<file path="src/rtl/nash_cipher_pkg.sv">
// nash_cipher_pkg: keystream definition shared by the encrypt and decrypt directions.
package nash_cipher_pkg;
    localparam int NASH_KEY_W = 8;
    localparam int KS_MAX_W   = 64;
    typedef enum logic [0:0] {IDLE = 1'b0, RUN = 1'b1} state_e;
    // Callers zero-extend their state to KS_MAX_W and truncate the result back.
    function automatic logic nash_ks(input logic [KS_MAX_W-1:0] s, input logic [KS_MAX_W-1:0] k);
        return ^(s & k);
    endfunction
    function automatic logic [KS_MAX_W-1:0] nash_next_state(input logic [KS_MAX_W-1:0] s, input logic cbit);
        return {s[KS_MAX_W-2:0], cbit};
    endfunction
endpackage

</file>
<file path="src/rtl/nash_keystream_gen.sv">
// nash_keystream_gen: key/state registers, cipher-history shift and frame resync.
module nash_keystream_gen import nash_cipher_pkg::*; #(
    parameter int KEY_W      = NASH_KEY_W,
    parameter int FRAME_BITS = 0
) (
    input  logic             clk,
    input  logic             rst,
    input  logic [KEY_W-1:0] key_data,
    input  logic             key_load,
    input  logic             shift,
    input  logic             cbit,
    output logic             ks,
    output logic             frame_sync
);
    localparam int FC_W = FRAME_BITS > 1 ? $clog2(FRAME_BITS) : 1;
    logic [KEY_W-1:0] k_q, k_d, s_q, s_d;
    logic [FC_W-1:0]  fc_q, fc_d;
    logic             sync_q, sync_d, wrap;
    always_comb begin
        wrap   = FRAME_BITS > 0 && fc_q == FC_W'(FRAME_BITS - 1);
        k_d    = key_load ? key_data : k_q;
        s_d    = key_load ? key_data : !shift ? s_q : wrap ? k_q :
                 KEY_W'(nash_next_state(KS_MAX_W'(s_q), cbit));
        fc_d   = (key_load || FRAME_BITS == 0) ? '0 : !shift ? fc_q : wrap ? '0 : fc_q + 1'b1;
        sync_d = !key_load && shift && wrap;
        ks     = nash_ks(KS_MAX_W'(s_q), KS_MAX_W'(k_q));
    end
    always_ff @(posedge clk) begin
        if (rst) begin
            k_q    <= '0;
            s_q    <= '0;
            fc_q   <= '0;
            sync_q <= 1'b0;
        end else begin
            k_q    <= k_d;
            s_q    <= s_d;
            fc_q   <= fc_d;
            sync_q <= sync_d;
        end
    end
    assign frame_sync = sync_q;
endmodule

</file>
<file path="src/rtl/nash_decipher_rx.sv">
// nash_decipher_rx: bit-serial Nash decryptor packing plaintext LSB-first into bytes.
module nash_decipher_rx import nash_cipher_pkg::*; #(
    parameter int KEY_W      = NASH_KEY_W,
    parameter int FRAME_BITS = 0
) (
    input  logic             clk,
    input  logic             rst,
    input  logic [KEY_W-1:0] key_data,
    input  logic             key_load,
    input  logic             in_bit,
    input  logic             in_valid,
    output logic             in_ready,
    output logic [7:0]       out_byte,
    output logic             out_valid,
    input  logic             out_ready,
    output logic             frame_sync
);
    state_e     state_q, state_d;
    logic [2:0] cnt_q, cnt_d;
    logic [6:0] bits_q, bits_d;
    logic [7:0] byte_q, byte_d;
    logic       ov_q, ov_d, acc, done, p, ks;
    nash_keystream_gen #(.KEY_W(KEY_W), .FRAME_BITS(FRAME_BITS)) u_ks (
        .clk(clk), .rst(rst), .key_data(key_data), .key_load(key_load),
        .shift(acc), .cbit(in_bit), .ks(ks), .frame_sync(frame_sync)
    );
    // Only the 8th bit of a byte must wait for the sink; earlier bits fill the shifter.
    always_comb begin
        in_ready = state_q == RUN && !key_load && !(cnt_q == 3'd7 && ov_q && !out_ready);
        acc      = in_valid && in_ready;
        done     = acc && cnt_q == 3'd7;
        p        = in_bit ^ ks;
        state_d  = key_load ? RUN : state_q;
        cnt_d    = key_load ? 3'd0 : acc ? cnt_q + 3'd1 : cnt_q;
        bits_d   = bits_q;
        if (acc && !done) bits_d[cnt_q] = p;
        byte_d   = done ? {p, bits_q} : byte_q;
        ov_d     = key_load ? 1'b0 : done ? 1'b1 : ov_q && !out_ready;
    end
    always_ff @(posedge clk) begin
        if (rst) begin
            state_q <= IDLE;
            cnt_q   <= 3'd0;
            bits_q  <= 7'd0;
            byte_q  <= 8'd0;
            ov_q    <= 1'b0;
        end else begin
            state_q <= state_d;
            cnt_q   <= cnt_d;
            bits_q  <= bits_d;
            byte_q  <= byte_d;
            ov_q    <= ov_d;
        end
    end
    assign out_byte  = byte_q;
    assign out_valid = ov_q;
endmodule
</file>
<file path="config.mk">
export PLATFORM = asap7
export DESIGN_NAME = nash_decipher_rx
export DESIGN_NICKNAME = d
export VERILOG_FILES = /design/src/rtl/nash_cipher_pkg.sv /design/src/rtl/nash_keystream_gen.sv /design/src/rtl/nash_decipher_rx.sv
export SDC_FILE = /design/constraint.sdc
export NUM_CORES = 1
export LEC_CHECK = 0
export CORE_UTILIZATION = 55
export CORNER = BC
export CTS_CLUSTER_SIZE = 8
export DETAILED_ROUTE_END_ITERATION = 8
export DONT_BUFFER_PORTS = 1
export GPL_TIMING_DRIVEN = 0
export PLACE_DENSITY = 0.73
export SETUP_SLACK_MARGIN = 10.0
export SLEW_MARGIN = 30
export SYNTH_ARGS = -nofsm -noshare
export SYNTH_HDL_FRONTEND = slang
export SYNTH_SLANG_ARGS = --single-unit
</file>
<file path="constraint.sdc">
# times in ps, capacitances in fF
create_clock -name clk -period 205 [get_ports clk]
set_input_delay 30.75 -clock clk [delete_from_list [all_inputs] [get_ports clk]]
set_output_delay 30.75 -clock clk [all_outputs]
set_load 10 [all_outputs]
</file>
Yosys cells after proc, flatten, opt, wreduce, memory -nomap -nowiden
Cells that the tools add are included.
{ "totals": {"reg_bits": 36, "out_inout_bits": 11, "wordCells": 35} }
{ "classes": {"addsub": 1, "n_lt_le_gt_ge": 2, "eq_ne": 1, "muxes": 6, "bitwise": 2, "reduce_logical": 16} }
{ "op_table": {"columns": ["operator", "n"], "rows": [
  ["$reduce_xor A64 Y1", 1],
  ["$mux W8", 2],
  ["$logic_and A1 B1 Y1", 9],
  ["$and A8 B8 Y8", 1],
  ["$bwmux W7", 1],
  ["$logic_not A1 Y1", 4],
  ["$lt A3 B4 Y1 const B", 1],
  ["$add A3 B1 Y3 const B", 1],
  ["$demux W1 S3", 1],
  ["$eq A3 B3 Y1 const B", 1],
  ["$ge A3 B1 Y1 const B", 1],
  ["$mux W1", 2],
  ["$reduce_bool A2 Y1", 1],
  ["$reduce_or A2 Y1", 1],
  ["$xor A1 B1 Y1", 1]
]} }

Depth between registers and ports, before layout
Gate-level depths: netlist of the first run.
{ "depth": {"word_depth": 9, "mapped_depth": 8, "depth_no_buf": 6} }

Cells and area by module
A second synthesis of the first run with hierarchy kept.
{ "hier_totals": {"cells_unflattened": 203, "hier_area_um2": 26.886} }
{ "by_module_without_submodules": {"columns": ["mod", "instances", "cells_per_inst", "area_each_um2"], "rows": [
  ["nash_decipher_rx", 1, 107, 13.545],
  ["nash_keystream_gen", 1, 96, 13.341]
]} }

Least setup slack after synthesis of the first run
OpenSTA, ideal clock, no wires.
{ "synth_timing": {"kind": "reg-to-reg", "from": "register cnt_q[2]", "to": "register u_ks.s_q[7]", "setup_time_ps": 15.4, "arrival_ps": 175.3, "t_required_ps": 189.6, "setup_slack_ps": 14.4, "stages_incl_launch_ff": 9, "path_cell_list": "DFFHQNx1 BUFx6f OR5x1 AND2x4 NAND2x2 BUFx6f NAND2x2 OA21x2 NOR2x2"} }
{ "synth_via": {"elab_chain_cells": 7} }
{ "synth_rtl": {"columns": ["item", "line", "rtl"], "rows": [
  ["start, declared", "nash_decipher_rx.sv:19", "logic [2:0] cnt_q, cnt_d;"],
  ["start signal, assigned", "nash_decipher_rx.sv:49", "cnt_q <= cnt_d;"],
  ["$eq A3 B3 Y1", "nash_decipher_rx.sv:29", "in_ready = state_q == RUN && !key_load && !(cnt_q == 3'd7 && ov_q && !out_ready);"],
  ["$logic_and A1 B1 Y1 (2 in a row)", "nash_decipher_rx.sv:29", null],
  ["$logic_not A1 Y1", "nash_decipher_rx.sv:29", null],
  ["$logic_and A1 B1 Y1", "nash_decipher_rx.sv:29", null],
  ["via in_ready", "nash_decipher_rx.sv:12", "output logic in_ready,"],
  ["$logic_and A1 B1 Y1", "nash_decipher_rx.sv:30", "acc = in_valid && in_ready;"],
  ["$reduce_bool A2 Y1 (no line)", null, null],
  ["end signal, assigned", "nash_keystream_gen.sv:31", "s_q <= '0;"],
  ["end signal, assigned", "nash_keystream_gen.sv:36", "s_q <= s_d;"],
  ["end, declared", "nash_keystream_gen.sv:16", "logic [KEY_W-1:0] k_q, k_d, s_q, s_d;"]
]} }
The timed path passes the listed nets, and every way through them passes these cells.
A chain may end at the register's enable or synchronous reset.

Final worst setup path of the first run
{ "layout_timing": {"from": "register cnt_q[2]", "to": "register u_ks.s_q[2]"} }
Same word-level chain as after synthesis.

==> results of run 1 <==
worst min-delay path, cell delays in order:
cell and delay (ps):
NAND2x1 6, OA21x2 13, NOR2x1 6
worst max path at each step:
stage	startpoint	end	slack, ps	cells after the start
final	cnt_q[2]$_SDFFE_PP0P_	u_ks.s_q[2]$_SDFFE_PP0P_	9	8
after global routing	cnt_q[2]$_SDFFE_PP0P_	u_ks.s_q[2]$_SDFFE_PP0P_	3	8
after CTS	cnt_q[2]$_SDFFE_PP0P_	u_ks.s_q[2]$_SDFFE_PP0P_	7	8
after detailed placement	cnt_q[0]$_SDFFE_PP0P_	u_ks.s_q[7]$_SDFFE_PP0P_	3	7
after global placement	cnt_q[2]$_SDFFE_PP0P_	u_ks.s_q[7]$_SDFFE_PP0P_	4	8
after floorplan	cnt_q[2]$_SDFFE_PP0P_	u_ks.s_q[7]$_SDFFE_PP0P_	14	8
power by group through the flow:
stage	clock [mW]	combinational, mW	sequential (mW)
4_1_cts	0.203	0.0702	0.278
6_report	0.201	0.0708	0.278
2_1_floorplan	0	0.0632	0.288
5_1_grt	0.211	0.0732	0.279
3_5_place_dp	0	0.0685	0.289
3_3_place_gp	0	0.0676	0.289
layer usage:
metal  wire length (um)  up-vias  part of all wire [%]
M5                   17        0                   3.7
M1                    -      715                     -
M4                   44       17                   9.6
M3                  212      109                    46
M6                    0        0                     0
M2                  183      946                    40
M7                    0        -                     0
stage by stage:
step	hold slack, ps	total power, mW
after floorplan	37.8	0.351
after global placement	38.6	0.356
after detailed placement	39.4	0.357
after CTS	2.39	0.552
after global routing	1.19	0.563
final	2.54	0.550
layout by cell type, fill, tap and decap left out, drive strengths merged:
cell	synthesis	layout
AND2	3	3
AND3	15	15
AND4	12	12
AO21	1	1
AO32	1	1
AOI21	1	1
AOI211	2	2
BUF	11	26
DFFHQN	36	36
INV	19	19
NAND2	18	18
NOR2	27	27
NOR3	1	1
OA21	23	23
OA211	8	8
OR2	2	2
OR3	14	14
OR5	1	1
TIELO	1	1
XNOR2	8	8
XOR2	2	2
cell usage after synthesis, types with 2 or more instances:
library cell   n  area, sq um
DFFHQNx1      36         10.5
OA21x2        23         2.35
INVx1         19        0.831
NOR2x1        19         1.66
NAND2x1       16         1.40
AND3x1        14         1.22
OR3x1         13         1.14
AND4x1        12         1.22
NOR2x2         8         1.17
OA211x2        8        0.933
BUFx2          6        0.437
XNOR2x2        6        0.962
BUFx6f         5        0.729
AND2x2         2        0.175
AOI211x1       2        0.350
NAND2x2        2        0.292
OR2x2          2        0.175
XNOR2x1        2        0.350
XOR2x2         2        0.321
kinds of logic after synthesis:
kind of cell,Yosys count,synth area share [%]
AO/OA/AOI/OAI,36,14.5
XOR/XNOR,10,5.98
buffers and inverters,30,7.31
flip-flops,36,38.4
other,1,0.160
AND/OR/NAND/NOR,93,33.6
layout make-up:
type | count | share of cell area, %
multi-input cells | 139 | 48.7
flip-flops and latches | 36 | 34.7
well taps | 50 | 4.81
plain buffers | 11 | 3.85
clock buffers | 8 | 3.13
inverters | 19 | 2.74
repair buffers | 7 | 1.88
tie cells | 1 | 0.144
state kept, by name (all words and copies together) (netlist names):
register   cells
out_byte       8
u_ks.k_q       8
u_ks.s_q       8
bits_q         7
cnt_q          3
out_valid      1
state_q        1
repair_timing:
action                                 in CTS  in global routing
endpoints found under the hold margin       2                  0
setup endpoints to repair                   8                 10
gates cloned                                1                  0
gates resized for setup                     1                  0
setup buffers                               3                  1
hold buffers                                2                  0
pin swaps                                  10                  4
==> flow_metrics.tcl, run 1 <==
set metrics [dict create \
    status "complete, no violations" \
    grt_first_pass_wirelength_um 748 \
    fin_crit_sh_pct 95.7 \
    hold_viol 0 \
    rsz0062_at_grt "yes" \
    cts_tree "done" \
    coreArea_sq_um 47.4 \
    holdCritStartpoint "key_data[6]" \
    critical_path_required_ps 235 \
    dp.cells 256 \
    dpl_cell_area_sq_um 28.8 \
    async_flop_share_pct 0 \
    setup_viol 0 \
    hold_path.class "input pin to flip-flop" \
    routed_wl_um 458 \
    numCtsBuffers 5 \
    worstSetupPathType "flip-flop to flip-flop" \
    dr.first_iter.drc_count 37 \
    yosysUniqueCellTypes 28 \
    maxSlewHeadroom_pct 78.0 \
    fmax_mhz 5100 \
    multiInputGateArea_sq_um 14.8 \
    clockBufferDepth 2 \
    holdPathStages 3 \
    root_buffer "BUFx2" \
    io_pins 25 \
    viasPerCell 6.59 \
    synth.cell_area_sq_um 27.3 \
    grt_overflow 0 \
    row_count 25 \
    yosys_register_bits 36 \
    drt_pass1_iterations 3 \
    critical_path.startpoint_type "flip-flop" \
    syn_nets 220 \
    die_area_sq_um 81.8 \
    slew_viol_final 0 \
    crit_fanout 8 \
    use_m3_pct 13.8 \
    switching_share_pct 24.9 \
    worstMarginPinSlew_ps 70.3 \
    path_cells "BUFx6f > OR5x1 > AND2x4 > NAND2x2 > BUFx6f > NAND2x2 > OA21x2 > NOR2x2" \
    cts_max_level 2 \
    die_h_um 9.05 \
    dpl_worst_slack_ps 2.91 \
    ir_drop_v 0.00388 \
    worstPathArrival_ps 226 \
    worst_path_largest_cell_delay_ps 40 \
    p_switching_mw 0.137 \
    drv_cap 0 \
    cts_sinks 36 \
    grtUsageTotal_pct 7.38 \
    ys_warn_count 1 \
    die_w_um 9.05 \
    cp_top_family "simple AND/OR/NAND/NOR gates" \
    dp_hpwl_um 341 \
    fillers 232 \
    antennaDiodeCount 0 \
    tns_ps 0 \
    m2_usage_pct 16.3 \
    netlist_instances 206 \
    p_leak_nw 20.3 \
    drive_gt1_share_pct 37.6 \
    powerDensity_nw_per_um2 18200 \
    path_clk_slew_ps 26 \
    final_util_pct 63.9 \
    remaining_drc_errors 0 \
    finalClockSkew_ps 3.44 \
    combPwrFrac_pct 12.9 \
    period_needed_ps 196 \
    io_buffers 0 \
    grt_max_degree 12 \
    postRouteAntennaNets 0 \
    routedWlPerCell_um 1.69 \
    internal_power_mw 0.413 \
    areaGrowthSynthToFinish_pct 10.9 \
    start_util_pct 57.6 \
    worstReg2RegStart "cnt_q[2]$_SDFFE_PP0P_" \
    synthFlopType "DFFHQNx1" \
    seq_area_frac_synth_pct 38.4 \
    first_global_vias 1694 \
    avgSynthCellArea_sq_um 0.133 \
    regArea_sq_um 10.5 \
    via_count 1787 \
    end_kind "flip-flop" \
    min_to "u_ks.k_q[6]$_SDFFE_PP0P_" \
    clockPowerShare_pct 36.5 \
    r2r.worst_path.cells 8 \
    setup_slack_ps 8.77 \
    r2r_end "u_ks.s_q[2]$_SDFFE_PP0P_" \
    r2r_setup_slack_ps 9 \
    stdcell_count 271 \
    grt_use_m4_pct 3.28 \
    finish.instance_area_sq_um 30.3 \
    busiest_layer "M2" \
    clock_latency_ps 39 \
    place_congestion 0.496 \
    seqPwrFrac_pct 50.6 \
    worst-path-buf-inv 2 \
    cpMaxStageDelayCell "DFFHQNx1" \
    fin_nets 234 \
]
(Power assumes the default switching activity.)
==> run 2: changes to the inputs <==
--- a/config.mk
+++ b/config.mk
@@ -7,7 +7,7 @@
 export LEC_CHECK = 0
 export CORE_UTILIZATION = 55
 export CORNER = BC
-export CTS_CLUSTER_SIZE = 8
+export CTS_CLUSTER_SIZE = 20
 export DETAILED_ROUTE_END_ITERATION = 8
 export DONT_BUFFER_PORTS = 1
 export GPL_TIMING_DRIVEN = 0
==> constraint.sdc (replaced) <==
# times in ps, capacitances in fF
create_clock -name clk -period 191 [get_ports clk]
set_input_delay 28.65 -clock clk [delete_from_list [all_inputs] [get_ports clk]]
set_output_delay 28.65 -clock clk [all_outputs]
set_load 10 [all_outputs]
==> run 2 against run 1 <==
  * The run now ends with negative setup slack unresolved
  * First-iteration DRC count grew 27%
  * Via count grew 1.6%
  * Register-to-register slack lost 18 ps
  * Combinational power grew 11%
  * Count of clock-buffer cells in the layout is the same
  * Cell count grew 3.0%
  * Worst hold slack lost 0.74 ps
  * Clock power grew 8%
  * Clock skew shrank 0.45 ps
  * Final area grew 4.2%
  * Routed wire length shrank 0.66%
  * Critical path type unchanged
  * Largest power group unchanged
==> flow_metrics.tcl, run 2 (same netlist as run 1, synthesis figures left out) <==
set metrics [dict create \
    status "complete, but fails checks" \
    violations "negative setup slack" \
    period_needed_ps 200 \
    postRouteAntennaNets 0 \
    remaining_drc_errors 0 \
    routed_wl_um 455 \
    dr.first_iter.drc_count 47 \
    cts_max_level 2 \
    hold_viol 0 \
    worst_path_largest_cell_delay_ps 40 \
    fin_crit_sh_pct 105 \
    die_h_um 9.05 \
    p_leak_nw 22.2 \
    finalClockSkew_ps 3.00 \
    r2r_end "u_ks.s_q[2]$_SDFFE_PP0P_" \
    die_area_sq_um 81.8 \
    die_w_um 9.05 \
    power.total_mw 0.594 \
    clockBufferDepth 2 \
    worstReg2RegStart "cnt_q[2]$_SDFFE_PP0P_" \
    final_cell_mix "DFFHQNx1, OA21x2, NOR2x1" \
    first_global_vias 1680 \
    antennaDiodeCount 0 \
    hold_path.class "input pin to flip-flop" \
    final_common_cell "DFFHQNx1" \
    slew_viol_final 0 \
    io_buffers 0 \
    drive_gt1_share_pct 41.5 \
    areaGrowthSynthToFinish_pct 15.6 \
    setup_viol 9 \
    cpMaxStageDelayCell "DFFHQNx1" \
    worstSetupPathType "flip-flop to flip-flop" \
    rsz0062_at_grt "yes" \
    viasPerCell 6.51 \
    drv_cap 0 \
    worstMarginPinSlew_ps 69.7 \
    worstPathArrival_ps 230 \
    cts_sinks 36 \
    maxSlewHeadroom_pct 78.2 \
    start_util_pct 57.6 \
    coreArea_sq_um 47.4 \
    final_util_pct 66.6 \
    setup_slack_ps -9.21 \
    holdPathStages 3 \
    root_buffer "BUFx2" \
    io_pins 25 \
    fin_nets 242 \
    cts_tree "done" \
    ir_drop_v 0.00522 \
    critical_path_required_ps 220 \
    r2r.worst_path.cells 8 \
    m4_length_um 45 \
    numCtsBuffers 5 \
    path_clk_slew_ps 25 \
    wl_m3_um 205 \
    end_kind "flip-flop" \
    grt_first_pass_wirelength_um 747 \
    fillers 249 \
    grt_max_degree 12 \
    crit_fanout 8 \
    r2r_setup_slack_ps -9 \
    dp_hpwl_um 326 \
    path_cells "BUFx6f > OR5x1 > AND2x4 > NAND2x2 > BUFx6f > NAND2x2 > OA21x2 > NOR2x2" \
    grtUsageTotal_pct 7.36 \
    fmax_mhz 4990 \
    place_congestion 0.488 \
    clock_latency_ps 38 \
    via_count 1815 \
    holdCritStartpoint "key_data[5]" \
    critical_path.startpoint_type "flip-flop" \
    grt_overflow 0 \
    drt_pass1_iterations 3 \
    row_count 25 \
    drt-m2-wl_um 187 \
    min_to "u_ks.k_q[5]$_SDFFE_PP0P_" \
    routedWlPerCell_um 1.63 \
    powerDensity_nw_per_um2 18800 \
]
run 2: layer usage:
metal  track usage (%)  share of wire (%)
M2                16.6                 41
M6                   0                  0
M4                3.13                9.9
M5                2.84                3.5
M3                13.5                 45
M7                   0                  0
run 2: area by class of cell:
class | instances | area [sq um] | share of cell area [%]
Sequential cell | 36 | 10.5 | 33.3
Tap cell | 50 | 1.46 | 4.62
Tie cell | 1 | 0.0437 | 0.139
Buffer | 11 | 1.28 | 4.06
Multi-Input combinational cell | 139 | 14.9 | 47.3
Timing Repair Buffer | 15 | 1.53 | 4.85
Clock buffer | 8 | 0.948 | 3.00
Inverter | 19 | 0.846 | 2.68
run 2: worst max path at each step:
stage,cells after the start,from,to
floorplan,8,cnt_q[2]$_SDFFE_PP0P_,u_ks.s_q[7]$_SDFFE_PP0P_
global placement,8,cnt_q[2]$_SDFFE_PP0P_,u_ks.s_q[7]$_SDFFE_PP0P_
detailed placement,8,cnt_q[2]$_SDFFE_PP0P_,u_ks.s_q[7]$_SDFFE_PP0P_
CTS,8,cnt_q[2]$_SDFFE_PP0P_,u_ks.s_q[3]$_SDFFE_PP0P_
global route,8,cnt_q[2]$_SDFFE_PP0P_,u_ks.s_q[2]$_SDFFE_PP0P_
finish,8,cnt_q[2]$_SDFFE_PP0P_,u_ks.s_q[2]$_SDFFE_PP0P_
run 2: where the power goes:
part	switching (mW)	leakage [nW]	internal, mW
Sequential	0.00697	5.93	0.291
Clock	0.0985	0.761	0.118
Combinational	0.0432	15.5	0.0357
Total	0.149	22.2	0.445
run 2: critical path: cells and delay by family (launching register included):
family	cells	cell delay, ps
buf+inv	2	31
simple gates	5	93
flops	1	40
compound gates	1	24
run 2: metrics by stage:
stage | setup WS (ps) | cell area, sq um | std cells | setup TNS, ps | hold slack (ps)
floorplan | 0.465 | 27.3 | 206 | 0 | 37.8
detailed placement | -10.2 | 28.8 | 256 | -73.6 | 39.3
CTS | -8.95 | 30.3 | 271 | -53.9 | 0.820
global placement | -9.09 | 28.8 | 256 | -67.2 | 38.6
finish | -9.21 | 31.6 | 279 | -60.6 | 1.80
global route | -14.7 | 31.6 | 279 | -107 | 0.452
run 2: repair_timing:
item,in CTS,in global routing
endpoints found under the setup margin,17,21
setup buffers,4,7
endpoints found under the hold margin,2,0
pin swaps,4,25
hold buffers,2,0
cloned,1,1
resized for setup,1,13
==> run 3: changes to the inputs <==
--- a/config.mk
+++ b/config.mk
@@ -13,6 +13,7 @@
 export GPL_TIMING_DRIVEN = 0
 export PLACE_DENSITY = 0.73
 export SETUP_SLACK_MARGIN = 10.0
+export SKIP_CTS_REPAIR_TIMING = 1
 export SLEW_MARGIN = 30
 export SYNTH_ARGS = -nofsm -noshare
 export SYNTH_HDL_FRONTEND = slang
==> run 3 against run 2 <==
  * The run still ends with negative setup slack unresolved
  * Clock skew is 0.42 ps lower
  * Sequential cell count stayed put
  * Cell count is 0.72% higher
  * Combinational power is 0.5% lower
  * Sequential share of layout area hardly changed
  * Register-to-register slack worse by 3 ps
  * Global-route usage is 0.19 points lower
  * Fmax is 1.5% lower
  * First-iteration DRC count is 30% lower
  * Power is 0.11% higher
  * Highest routed layer unchanged
==> flow_metrics.tcl, run 3 (same netlist as run 1, synthesis figures left out) <==
set metrics [dict create \
    fin_nets 244 \
    p_switching_mw 0.149 \
    crit_path_frequent_cell "BUFx6f" \
    viasPerCell 6.48 \
    numCtsBuffers 5 \
    path_cells "BUFx6f > OR5x1 > AND2x4 > NAND2x2 > BUFx6f > BUFx6f > OA21x2 > OA21x2 > NOR2x2" \
    coreArea_sq_um 47.4 \
    r2r_setup_slack_ps -12 \
    grt_overflow 0 \
    cpMaxStageDelayCell "DFFHQNx1" \
    setup_viol 10 \
    routedWlPerCell_um 1.65 \
    end_kind "flip-flop" \
    grt_first_pass_wirelength_um 726 \
    p_leak_nw 22.2 \
    violations "negative setup slack" \
    clock_latency_ps 38 \
    dp.cells 256 \
    remaining_drc_errors 0 \
    combPwrFrac_pct 13.2 \
    cts_tree "done" \
    status "complete, but fails checks" \
    place_congestion 0.488 \
    holdWs_ps 1.39 \
    clockBufferDepth 2 \
    switching_share_pct 25.1 \
    slew_viol_final 0 \
    worstPathArrival_ps 240 \
    clockPowerShare_pct 36.6 \
    areaGrowthSynthToFinish_pct 15.6 \
    routed_wl_um 463 \
    worst-path-buf-inv 3 \
    internal_power_mw 0.445 \
    drv_cap 0 \
    io_pins 25 \
    drt_pass1_iterations 2 \
    fin_crit_sh_pct 106 \
    finalClockSkew_ps 2.58 \
    grt_max_degree 12 \
    start_util_pct 57.6 \
    dp_hpwl_um 326 \
    antennaDiodeCount 0 \
    first_global_vias 1656 \
    via_count 1821 \
    die_area_sq_um 81.8 \
    crit_fanout 5 \
    ir_drop_v 0.00524 \
    drive_gt1_share_pct 40.7 \
    cts_max_level 2 \
    die_w_um 9.05 \
    row_count 25 \
    setup_slack_ps -12.2 \
    worstMarginPinSlew_ps 69.9 \
    critical_path.startpoint_type "flip-flop" \
    rsz0062_at_grt "yes" \
    fillers 247 \
    period_needed_ps 203 \
    hold_path.class "input pin to flip-flop" \
    critical_path_required_ps 228 \
    grtUsageTotal_pct 7.17 \
    path_clk_slew_ps 25 \
    regArea_sq_um 10.5 \
    worst_path_largest_cell_delay_ps 40 \
    powerDensity_nw_per_um2 18800 \
    final_common_cell "DFFHQNx1" \
    postRouteAntennaNets 0 \
    hold_viol 0 \
    die_h_um 9.05 \
    seqPwrFrac_pct 50.2 \
    root_buffer "BUFx2" \
    dpl_worst_slack_ps -10.2 \
    stdcell_count 281 \
    io_buffers 0 \
    maxSlewHeadroom_pct 78.1 \
    multiInputGateArea_sq_um 14.9 \
    dr.first_iter.drc_count 33 \
    cp_top_family "simple AND/OR/NAND/NOR gates" \
    final_cell_mix "DFFHQNx1, OA21x2, INVx1, NOR2x1" \
    cts_sinks 36 \
    fmax_mhz 4920 \
    worstSetupPathType "flip-flop to flip-flop" \
    tns_ps -94.5 \
]
## run 3: cell count changes in the layout (fill, tap and decap cells not counted)
cell	delta
INVx1	+1
BUFx6f	-2
BUFx3	+3
DFFHQNx2	-1
NAND2x2	-1
NAND2x1	+1
INVx2	-1
BUFx4f	+1
DFFHQNx1	+1
## run 3: metrics by stage
step                      cell area [sq um]  util (%)  power (mW)
after global routing                   31.6      66.6       0.608
final                                  31.6      66.6       0.595
after floorplan                        27.3         -       0.377
after CTS                              29.7      62.7       0.590
after detailed placement               28.8      60.7       0.383
after global placement                 28.8      60.7       0.382
## run 3: tightest hold or removal path, stage by stage
cell	delay, ps
NAND2x1	6
OA21x2	13
NOR2x1	6
## run 3: final timing paths
path                                             from                        to  cells after the start
worst max-delay path            cnt_q[2]$_SDFFE_PP0P_  u_ks.s_q[2]$_SDFFE_PP0P_                      9
worst max register to register  cnt_q[2]$_SDFFE_PP0P_  u_ks.s_q[2]$_SDFFE_PP0P_                      9
worst min register to register   state_q$_SDFFE_PP0P_      state_q$_SDFFE_PP0P_                      1
worst min-delay path                      key_data[2]  u_ks.k_q[2]$_SDFFE_PP0P_                      3
## run 3: power by group through the flow
| stage | Sequential [mW] | Combinational (mW) | Clock, mW |
|---|---|---|---|
| finish | 0.299 | 0.0784 | 0.218 |
| global route | 0.299 | 0.0810 | 0.228 |
| CTS | 0.299 | 0.0734 | 0.218 |
| detailed placement | 0.310 | 0.0731 | 0 |
| global placement | 0.310 | 0.0724 | 0 |
| floorplan | 0.309 | 0.0678 | 0 |
## run 3: final cells by class
type / count / share of cell area [%]
Timing Repair Buffer: 17 / 5.13
Clock buffer: 8 / 3.00
Inverter: 19 / 2.63
Multi-Input combinational cell: 139 / 47.2
Sequential cell: 36 / 33.3
Tap cell: 50 / 4.62
Buffer: 11 / 4.06
Tie cell: 1 / 0.139
## run 3: per-layer routing
metal | GRT usage (%) | wire [um]
M6 | 0 | 0
M7 | 0 | 0
M5 | 2.89 | 17
M2 | 16.1 | 187
M3 | 13.0 | 209
M4 | 3.23 | 50
